`config.mk`:
```
export PLATFORM = ihp-sg13g2
export DESIGN_NAME = div_iter
export DESIGN_NICKNAME = d
export VERILOG_FILES = /design/src/rtl/div_iter.sv
export SDC_FILE = /design/constraint.sdc
export NUM_CORES = 1
export LEC_CHECK = 0
export ABC_CLOCK_PERIOD_IN_PS = 3500
export BUFFER_PORTS_ARGS = -buffer_cell sg13g2_buf_2
export CAP_MARGIN = 25
export CORE_ASPECT_RATIO = 0.6
export CORE_MARGIN = 24
export CORE_UTILIZATION = 45
export CTS_BUF_LIST = sg13g2_buf_8
export CTS_CLUSTER_DIAMETER = 150
export DETAILED_ROUTE_END_ITERATION = 10
export REMOVE_ABC_BUFFERS = 1
export SLEW_MARGIN = 0
export SYNTH_ARGS = -nofsm -noshare
export SYNTH_HDL_FRONTEND = slang
export SYNTH_SLANG_ARGS = --single-unit
export TNS_END_PERCENT = 20
```
`constraint.sdc`:
```
create_clock -name clk -period 3.5 [get_ports clk]
set_input_delay 0.35 -clock clk [delete_from_list [all_inputs] [get_ports clk]]
set_output_delay 0.35 -clock clk [all_outputs]
set_load 0.02 [all_outputs]
```
`src/rtl/div_iter.sv`:
```
// Multi-cycle restoring divider for DIV/DIVU: one quotient bit per clock,
// signed/unsigned operands, divide-by-zero short path and annul while busy.
module div_iter #(
  parameter int WIDTH = 32
) (
  input  logic               clk,
  input  logic               rst,
  input  logic               signed_div_i,
  input  logic [WIDTH-1:0]   opdata1_i,
  input  logic [WIDTH-1:0]   opdata2_i,
  input  logic               start_i,
  input  logic               annul_i,
  output logic [2*WIDTH-1:0] result_o,
  output logic               ready_o
);

  localparam int CNT_W = $clog2(WIDTH + 1);
  localparam logic [CNT_W-1:0] LAST_STEP = CNT_W'(WIDTH - 1);

  typedef enum logic [1:0] {
    ST_IDLE = 2'd0,
    ST_ON   = 2'd1,
    ST_END  = 2'd2
  } state_e;

  state_e             state_q, state_d;
  logic [CNT_W-1:0]   cnt_q, cnt_d;
  logic [WIDTH-1:0]   dvd_q, dvd_d;
  logic [WIDTH-1:0]   dvs_q, dvs_d;
  logic [WIDTH-1:0]   rem_q, rem_d;
  logic               neg_quot_q, neg_quot_d;
  logic               neg_rem_q, neg_rem_d;
  logic [2*WIDTH-1:0] result_q, result_d;
  logic               ready_q, ready_d;

  logic [WIDTH-1:0]   abs1, abs2;
  logic [WIDTH:0]     shifted;
  logic               fits;
  logic [WIDTH-1:0]   rem_step, quot_step;
  logic [WIDTH-1:0]   rem_fix, quot_fix;

  // Magnitudes are plain WIDTH-bit unsigned, so the most-negative value maps to itself.
  assign abs1 = (signed_div_i && opdata1_i[WIDTH-1]) ? -opdata1_i : opdata1_i;
  assign abs2 = (signed_div_i && opdata2_i[WIDTH-1]) ? -opdata2_i : opdata2_i;

  // dvd_q shifts out dividend bits from the top while quotient bits enter at the bottom.
  assign shifted   = {rem_q, dvd_q[WIDTH-1]};
  assign fits      = (shifted >= {1'b0, dvs_q});
  assign rem_step  = fits ? WIDTH'(shifted - {1'b0, dvs_q}) : shifted[WIDTH-1:0];
  assign quot_step = {dvd_q[WIDTH-2:0], fits};
  assign quot_fix  = neg_quot_q ? -quot_step : quot_step;
  assign rem_fix   = neg_rem_q ? -rem_step : rem_step;

  always_comb begin
    state_d    = state_q;
    cnt_d      = cnt_q;
    dvd_d      = dvd_q;
    dvs_d      = dvs_q;
    rem_d      = rem_q;
    neg_quot_d = neg_quot_q;
    neg_rem_d  = neg_rem_q;
    result_d   = result_q;
    ready_d    = ready_q;

    case (state_q)
      ST_IDLE: begin
        result_d = '0;
        ready_d  = 1'b0;
        if (start_i && !annul_i) begin
          if (opdata2_i != '0) begin
            dvd_d      = abs1;
            dvs_d      = abs2;
            rem_d      = '0;
            cnt_d      = '0;
            neg_quot_d = signed_div_i && (opdata1_i[WIDTH-1] ^ opdata2_i[WIDTH-1]);
            neg_rem_d  = signed_div_i && opdata1_i[WIDTH-1];
            state_d    = ST_ON;
          end else begin
            ready_d = 1'b1;
            state_d = ST_END;
          end
        end
      end
      ST_ON: begin
        if (annul_i) begin
          result_d = '0;
          ready_d  = 1'b0;
          state_d  = ST_IDLE;
        end else begin
          rem_d = rem_step;
          dvd_d = quot_step;
          cnt_d = cnt_q + CNT_W'(1);
          if (cnt_q == LAST_STEP) begin
            result_d = {rem_fix, quot_fix};
            ready_d  = 1'b1;
            state_d  = ST_END;
          end
        end
      end
      ST_END: begin
        if (!start_i || annul_i) begin
          result_d = '0;
          ready_d  = 1'b0;
          state_d  = ST_IDLE;
        end
      end
      default: begin
        result_d = '0;
        ready_d  = 1'b0;
        state_d  = ST_IDLE;
      end
    endcase
  end

  always_ff @(posedge clk) begin
    if (rst) begin
      state_q    <= ST_IDLE;
      cnt_q      <= '0;
      dvd_q      <= '0;
      dvs_q      <= '0;
      rem_q      <= '0;
      neg_quot_q <= 1'b0;
      neg_rem_q  <= 1'b0;
      result_q   <= '0;
      ready_q    <= 1'b0;
    end else begin
      state_q    <= state_d;
      cnt_q      <= cnt_d;
      dvd_q      <= dvd_d;
      dvs_q      <= dvs_d;
      rem_q      <= rem_d;
      neg_quot_q <= neg_quot_d;
      neg_rem_q  <= neg_rem_d;
      result_q   <= result_d;
      ready_q    <= ready_d;
    end
  end

  assign result_o = result_q;
  assign ready_o  = ready_q;

endmodule

```
=== Word-level counts from Yosys, hierarchy flattened ===
Cells that the tools add are included.
W data, S select, Z words.

* Eq/ne operators: 8
* Reductions and logical operators: 14
* Mux-type cells: 33
* Bitwise gates (word level): 1
* Add/subtract/negate cells: 6
* Order comparisons: 1

{| class="wikitable"
|+ Operators by type and width
! cell !! count
|-
| $mux W32 || 11
|-
| $mux W64 || 3
|-
| $neg A32 Y32 || 4
|-
| $pmux W32 S2 || 2
|-
| $pmux W64 S2 || 1
|-
| $ge A33 B32 Y1 || 1
|-
| $reduce_bool A32 Y1 || 1
|-
| $sub A32 B32 Y32 || 1
|-
| $mux W6 || 3
|-
| $pmux W6 S2 || 1
|-
| $mux W2 || 5
|-
| $ne A2 B2 Y1 const B || 4
|-
| $add A6 B1 Y6 const B || 1
|-
| $eq A6 B5 Y1 const B || 1
|-
| $pmux W2 S3 || 1
|-
| $reduce_and A3 Y1 || 2
|-
| $mux W1 || 5
|-
| $logic_and A1 B1 Y1 || 4
|-
| $reduce_and A4 Y1 || 1
|-
| $ne A3 B3 Y1 const B || 1
|-
| $pmux W1 S3 || 1
|-
| $eq A2 B1 Y1 const B || 1
|-
| $eq A2 B2 Y1 const B || 1
|-
| $logic_not A1 Y1 || 2
|-
| other kinds (5) || 5
|}

* Bits in registers: 171
* Input port bits: 69
* Output and inout bits: 65

=== Depth between registers and ports, before layout ===
Gate-level depths: netlist of run 1.

* Word-level depth: 7
* Mapped depth: 26
* Depth with buffers taken out: 17

=== Worst setup path after synthesis of run 1 ===
Ideal clock, no wire load.

* Path type: register to register
* Start: reg dvd_q[31]
* End: reg result_q[63] (netlist: result_o[63])
* Data arrival time: 2.888 ns
* Setup slack: 0.484 ns
* Clock period less this slack: 3.016 ns
* Required time: 3.372 ns
* Library setup time: 0.128 ns
* Stages on the path, launching flop included: 25
* Path buffers: 7
* Path through: dfrbpq_1 > buf_8 > nand2b_1 > a221oi_1 > or3_1 > buf_8 > a21oi_2 > nor4_2 > a221oi_1 > buf_4 > o21ai_1 > buf_4 > buf_16 > buf_16 > mux2_1 > nor4_1 > and4_1 > buf_2 > and2_1 > and2_1 > and4_1 > nand2_2 > nor3_2 > mux2_1 > o21ai_1

* Longest elaborated chain between the ends: 7
* Elaborated cells on any way between the ends: 8

{| class="wikitable"
|+ RTL lines
! item !! line !! RTL
|-
| start, declared || 28 || <nowiki>logic [WIDTH-1:0] dvd_q, dvd_d;</nowiki>
|-
| start signal, assigned || 129 || <nowiki>dvd_q <= dvd_d;</nowiki>
|-
| $sub A32 B32 Y32 or $ge A33 B32 Y1 (tied branches) || 49, 48 ||
|-
| $mux W32 (*) || 49 || <nowiki>assign rem_step = fits ? WIDTH'(shifted - {1'b0, dvs_q}) : shifted[WIDTH-1:0];</nowiki>
|-
| $neg A32 Y32 || 52 || <nowiki>assign rem_fix = neg_rem_q ? -rem_step : rem_step;</nowiki>
|-
| $mux W32 (*) || 52 ||
|-
| $mux W64 (*) || 93 || <nowiki>if (cnt_q == LAST_STEP) begin</nowiki>
|-
| $mux W64 (*) || 85 || <nowiki>if (annul_i) begin</nowiki>
|-
| $pmux W64 S2 (*) || 65 || <nowiki>case (state_q)</nowiki>
|-
| end signal, assigned || 134 || <nowiki>result_q <= result_d;</nowiki>
|-
| end, declared || 33 || <nowiki>logic [2*WIDTH-1:0] result_q, result_d;</nowiki>
|}

Every way passes the cells marked *; elsewhere a longest branch is shown, timed or not. The select of a mux whose other input is x is not followed.
A chain may end at the register's enable or synchronous reset.

=== Worst setup path in the final report of run 1 ===
* Start: reg dvs_q[18]
* End: reg result_q[63] (netlist: result_o[63])

* Longest elaborated chain between the ends: 7
* Elaborated cells on any way between the ends: 8

{| class="wikitable"
|+ RTL lines
! item !! line !! RTL
|-
| start, declared || 29 || <nowiki>logic [WIDTH-1:0] dvs_q, dvs_d;</nowiki>
|-
| start signal, assigned || 130 || <nowiki>dvs_q <= dvs_d;</nowiki>
|-
| $sub A32 B32 Y32 or $ge A33 B32 Y1 (tied branches) || 49, 48 ||
|-
| $mux W32 (*) || 49 ||
|-
| $neg A32 Y32 || 52 ||
|-
| $mux W32 (*) || 52 ||
|-
| $mux W64 (*) || 93 ||
|-
| $mux W64 (*) || 85 ||
|-
| $pmux W64 S2 (*) || 65 ||
|}

Marked as above.

==> impl_results.md, run 1 <==
* Reg-to-reg endpoint: result_o[63]
* Fraction of layout cells with a size suffix above 1 at about an eighth
* Core Area at 0.0517 sq mm
* Synthesized instance count at ~1800
* TAP cells at 0
* Worst hold slack at ~210 ps
* Worst setup SP type: flop
* DRC at 0
* Port Buf Inserts at around 130
* Reg2reg setup slack at roughly 180 ps
* Most common cell after layout, fill and taps aside: nor2_1
* Comb pwr share at around a fifth
* Req. time, crit path at 3690 ps
* Setup crit end kind: flop
* Largest cells by area after synthesis: dfrbpq_1, nor2_1, xnor2_1
* Later-pin clock latency in the skew report at 330 ps
* Fmax achieved at between 300 and 400 MHz
* Clock edge transition at the registers on the reported setup and hold paths at roughly 30 ps
* Worst slew margin at 75.5%
* Sw Share at between 20% and 30%
* Final setup fails at 0
* Crit Path Category: flop to flop
* Worst Hold Depth at 2
* CTS Root Buffer Type: buf_8
* Static leakage at 1640 nW
* Dpl ws at -76.0 ps
* GR Util All Layers at 9.05%
* Syn-to-layout area delta at 13.5%
* Final hold violation count at 0
* CP Data Arrival Time at about 3500 ps
* Layout Skew at 9.61 ps
* Via/cell ratio at 5.76
* Cell row count at 46
* Max-fanout violation count at 1
* Width of the die at roughly 350 microns
* CTS max path bufs at 3
* Hold Path End: state_q[1]
* Placer congestion estimate at a little over 0.5
* Routed wl Metal3 at approximately 28000 microns
* Gr ovfl total at 0
* Final #Nets at approximately 2200
* HP Start: annul_i
* Global-route wire length before repair at 84000 microns
* Post-DP HPWL at roughly 44000 microns
* WL final at 54900 microns
* Count of yosys warnings during synthesis at 1
* Crit-path max FO at 6
* Most common flop cell mapped by yosys: dfrbpq_1
* Seq cells post-synth at roughly 170
* Top-area cell type share of the netlist area at between 30% and 40%
* CTS tree: built
* DR WL/cell at between 20 and 30 microns
* # IOs at approximately 130
* Int Pwr at about 4.2 mW
* Worst vdd ir at between 0.005 and 0.006 V
* Post-route insts no fill at 2130
* Final WS setup at 184 ps
* Worst hold path type: primary input to flop
* CTS Buf Count at around 50
* Setup TNS at 0 ps
* Depth of the CTS H-tree at 5
* Most frequent cells in the layout: nor2_1, tiehi, buf_1
* Number of iterations in the first detailed-routing pass at 5
* Largest net degree at the start of global routing at 17
* Seq pwr share at 50.2%
* Hold-fix buffers at CTS at 0
* Pwr dens at 202 mW/mm^2
* R2R Path Start: dvs_q[18]
* Clock power frac at a little under a third
* Initial DRC Count at just over 500
* Die area at between 0.07 and 0.08 sq mm
* R2R depth at 21
* Post-synth cell types at 38
* Tmin final at around 3300 ps
* Status: finished, violations left
* Failing checks: fanout limit
* Post-DRT Antenna Nets at 0
* Power, Total at approximately 5.5 mW
* Initial antenna violation count at 0
* Starting Density at between 40% and 50%
* Number of max-cap violations at 0
* Avg Inst Size Synth at approximately 13 sq um
* DIE HEIGHT at about 230 microns
* Via Count at 12300
* Routed wl Metal4 at ~1100 microns
* Clk sinks at ~170
* Seq/Total Area, Yosys at 35.0%
* Metal2 wire length at between 20000 and 30000 microns
* Fin. max-slew vios at 0
* Placed insts at between 2000 and 2500
* Synth area leader: dfrbpq_1
* Number of global-route vias before repair at 12900
* Net Switching at between 1 and 1.5 mW
* Synthesized area at 0.0239 sq mm
* Worst Tran Pin Value at between 600 and 700 ps
* Final period util at a little over nine tenths
* N_diodes at 0
==> what timing repair did <==
item / 4_1_cts / 5_1_grt
gates resized for setup: 0 / 29
setup buffers: 0 / 13
endpoints found under the setup margin: 0 / 19
==> Yosys cell counts, drive strengths merged, types with 9 or more instances <==
cell	number
nor3	59
a22oi	70
a21o	9
nor2	331
nand4	16
nor4	42
xnor2	125
a21oi	162
inv	70
nor2b	58
dfrbpq	171
or4	10
or2	20
nand2b	53
nand2	105
buf	230
nand3	33
a221oi	21
and2	19
xor2	59
o21ai	111
==> critical path, stage by stage (launching register included) <==
cell and delay [ps]:
dfrbpq_1 240, xnor2_1 220, nand3_1 130, a221oi_1 220, or2_1 150, nor2_1 50
a221oi_1 180, buf_1 130, o21ai_1 120, buf_8 120, buf_2 100, or2_1 120
a21oi_1 70, nand3b_1 140, or4_1 210, buf_4 100, nor4_2 170, and4_1 220
nand2_2 80, nor3_2 130, mux2_1 200, o21ai_1 70
==> layer usage <==
layer / part of all wire [%] / vias to the layer above / GRT usage (%)
Metal5: 0.14 / - / 0
Metal2: 46 / 5496 / 18.7
Metal3: 52 / 219 / 17.5
Metal1: - / 6542 / -
Metal4: 2.1 / 13 / 0.0816
==> kinds of logic (layout without fill, tap and decap cells) <==
group,Yosys count,after routing,share of synthesized area [%]
xor gates and xnor gates,184,184,11.2
AOI/OAI and AO/OA,373,373,15.3
buffers and inverters,300,458,10.4
other,1,171,0.0303
DFF,171,171,35.0
and+or+nand+nor,769,769,27.7
muxes,4,4,0.303
==> worst max-delay path by stage <==
stage                      start            to  slack, ps  cells after the start
global route           dvs_q[18]  result_o[50]        -50                     23
floorplan             state_q[0]  result_o[12]       -870                      6
finish                 dvs_q[18]  result_o[63]        180                     21
global placement    opdata2_i[0]      rem_q[8]         10                     19
CTS                     dvs_q[0]  result_o[30]         80                     21
detailed placement  opdata2_i[0]      rem_q[8]        -80                     19
==> cell type report <==
type	count	area (sq um)
fill	3109	24600
multi-input combinational	1330	13100
sequential	171	8400
timing repair buffer	328	2790
tie	171	1240
clock buffer	49	1160
inverter	70	381
clock inverter	11	59.9
==> power groups by stage <==
stage	Clock, mW	Combinational (mW)	Sequential [mW]
after floorplan	0	0.648	2.78
after global placement	0	1.01	2.78
after detailed placement	0	1.02	2.78
after CTS	1.69	1.03	2.76
after global routing	1.78	1.17	2.77
final	1.67	1.06	2.76
==> sequential cells by signal, indices dropped and copies added (netlist names) <==
signal,flops
state_q,2
cnt_q,6
result_o,64
ready_o,1
neg_rem_q,1
neg_quot_q,1
rem_q,32
dvd_q,32
dvs_q,32
==> metrics by stage <==
step / cell area, sq um / util [%]
after floorplan: 23000 / -
after global placement: 25700 / 49.7
after detailed placement: 25700 / 49.7
after CTS: 26900 / 52.1
after global routing: 27200 / 52.5
final: 27200 / 52.5
No activity file was read; power rests on OpenSTA's default activity.
==> run 2, diff against run 1 <==
--- a/config.mk
+++ b/config.mk
@@ -5,7 +5,7 @@
 export SDC_FILE = /design/constraint.sdc
 export NUM_CORES = 1
 export LEC_CHECK = 0
-export ABC_CLOCK_PERIOD_IN_PS = 3500
+export ABC_CLOCK_PERIOD_IN_PS = 3900
 export BUFFER_PORTS_ARGS = -buffer_cell sg13g2_buf_2
 export CAP_MARGIN = 25
 export CORE_ASPECT_RATIO = 0.6
@@ -15,6 +15,7 @@
 export CTS_CLUSTER_DIAMETER = 150
 export DETAILED_ROUTE_END_ITERATION = 10
 export REMOVE_ABC_BUFFERS = 1
+export SKIP_CTS_REPAIR_TIMING = 1
 export SLEW_MARGIN = 0
 export SYNTH_ARGS = -nofsm -noshare
 export SYNTH_HDL_FRONTEND = slang
==> constraint.sdc (replaced) <==
create_clock -name clk -period 3.9 [get_ports clk]
set_input_delay 0.39 -clock clk [delete_from_list [all_inputs] [get_ports clk]]
set_output_delay 0.39 -clock clk [all_outputs]
set_load 0.02 [all_outputs]
==> impl_results.md, run 2 (synthesis results as in run 1) <==
* Final #Nets at 2161
* Final WS setup at around 360 ps
* Global-route wire length before repair at roughly 83000 microns
* Tmin final at between 3000 and 4000 ps
* CTS tree: built
* Port Buf Inserts at about 130
* DR WL/cell at between 20 and 30 microns
* Dpl ws at between 150 and 200 ps
* Fmax achieved at ~280 MHz
* Static leakage at 1660 nW
* Starting Density at 46.2%
* Die area at approximately 0.08 sq mm
* DRC at 0
* CTS max path bufs at 3
* Number of iterations in the first detailed-routing pass at 5
* Clk sinks at roughly 170
* Initial DRC Count at 451
* Worst slew margin at 73.8%
* Failing checks: fanout limit
* Max-fanout violation count at 1
* Finished Cell Area at 0.0267 sq mm
* Layout Skew at ~9.1 ps
* Fraction of layout cells with a size suffix above 1 at about a tenth
* RSZ-0062 raised after global routing: no
* Number of global-route vias before repair at approximately 13000
* Worst Tran Pin Value at around 660 ps
* WL final at ~54000 microns
* Via/cell ratio at between 5 and 6
* Gr ovfl total at 0
* Post-DP HPWL at approximately 44000 microns
* TAP cells at 0
* R2R depth at 21
* Most frequent cells in the layout: nor2_1, dfrbpq_1, tiehi
* Most common cell after layout, fill and taps aside: nor2_1
* Pwr dens at around 180 mW/mm^2
* Crit-path max FO at 8
* Via Count at ~12000
* Status: finished, violations left
* Worst setup SP type: flop
* Initial antenna violation count at 0
* Clock edge transition at the registers on the reported setup and hold paths at approximately 30 ps
* CP Data Arrival Time at around 3700 ps
* Post-DRT Antenna Nets at 0
* CTS Root Buffer Type: buf_8
* Later-pin clock latency in the skew report at roughly 320 ps
* CTS Buf Count at 49
* Width of the die at around 350 microns
* Placer congestion estimate at 0.496
* Cell row count at 46
* Worst Hold Depth at 2
* Final hold violation count at 0
* Req. time, crit path at 4090 ps
* Placed cell areas at between 0.02 and 0.03 sq mm
* # IOs at between 100 and 150
* Largest register FFs at 64
* GR Util All Layers at approximately 8.9%
* Worst vdd ir at 0.00462 V
* Finished Core Util at a little over 50%
* Syn-to-layout area delta at 11.7%
* Depth of the CTS H-tree at 5
* Setup crit end kind: flop
* Fin. max-slew vios at 0
* Crit Path Category: flop to flop
* Power, Total at about 5 mW
* Core Area at between 0.05 and 0.06 sq mm
* Largest net degree at the start of global routing at 17
* DIE HEIGHT at between 200 and 250 microns
* Final setup fails at 0
* Worst hold path type: primary input to flop
* N_diodes at 0
* Final period util at 90.6%
* Number of max-cap violations at 0
## run 2: changes by cell type in the layout (fill, tap and decap cells not counted), moves of 5 or more
| cell | before | now |
|---|---|---|
| buf_1 | 169 | 155 |
| dfrbpq_1 | 159 | 171 |
| dfrbpq_2 | 12 | 0 |
| buf_2 | 146 | 141 |
| buf_4 | 7 | 2 |
| buf_8 | 55 | 50 |
| nor4_1 | 27 | 32 |
| nor4_2 | 15 | 10 |
## run 2: cell type report
class,instances,area [sq um]
fill,3158,25000
multi-input combinational,1330,13000
clock buffer,49,1160
timing repair buffer,299,2460
tie,171,1240
clock inverter,11,59.9
inverter,70,381
sequential,171,8380
## run 2: worst max-delay path, cell delays in order, from the launching register on
cell and delay, ps:
dfrbpq_1 260, xnor2_1 250, nand3_1 140, a221oi_1 250
or2_1 160, nor2_1 50, a221oi_1 260, o21ai_1 140
buf_2 140, buf_2 150, buf_1 100, nor3_1 100
nor2_1 50, a21o_1 130, or4_1 210, buf_4 100
nor4_2 190, and4_1 230, nand2_2 90, nor3_2 100
mux2_1 190, o21ai_1 100
## run 2: worst paths after layout
path                      from            to  slack (ps)
setup / recovery     dvs_q[17]  result_o[63]         360
hold / removal         annul_i    state_q[1]         270
setup reg to reg     dvs_q[17]  result_o[63]         360
hold reg to reg   result_o[61]  result_o[61]         280
## run 2: report_power, final
group          internal [mW]  switching [mW]
clock                  0.928           0.562
combinational          0.363           0.555
sequential              2.44          0.0414
total                   3.73            1.16
## run 2: per-layer routing
metal   global-route usage, %  wire length [microns]
Metal5                      0                    113
Metal2                   18.8                  25100
Metal3                   16.8                  27700
Metal4                      0                   1170
## run 2: stage by stage
stage / instances / TNS [ps] / hold WS [ps]
after floorplan: 1742 / -13110 / 275
after global placement: 2041 / 0 / 271
after detailed placement: 2041 / 0 / 277
after CTS: 2101 / 0 / 241
after global routing: 2101 / 0 / 240
final: 2101 / 0 / 268
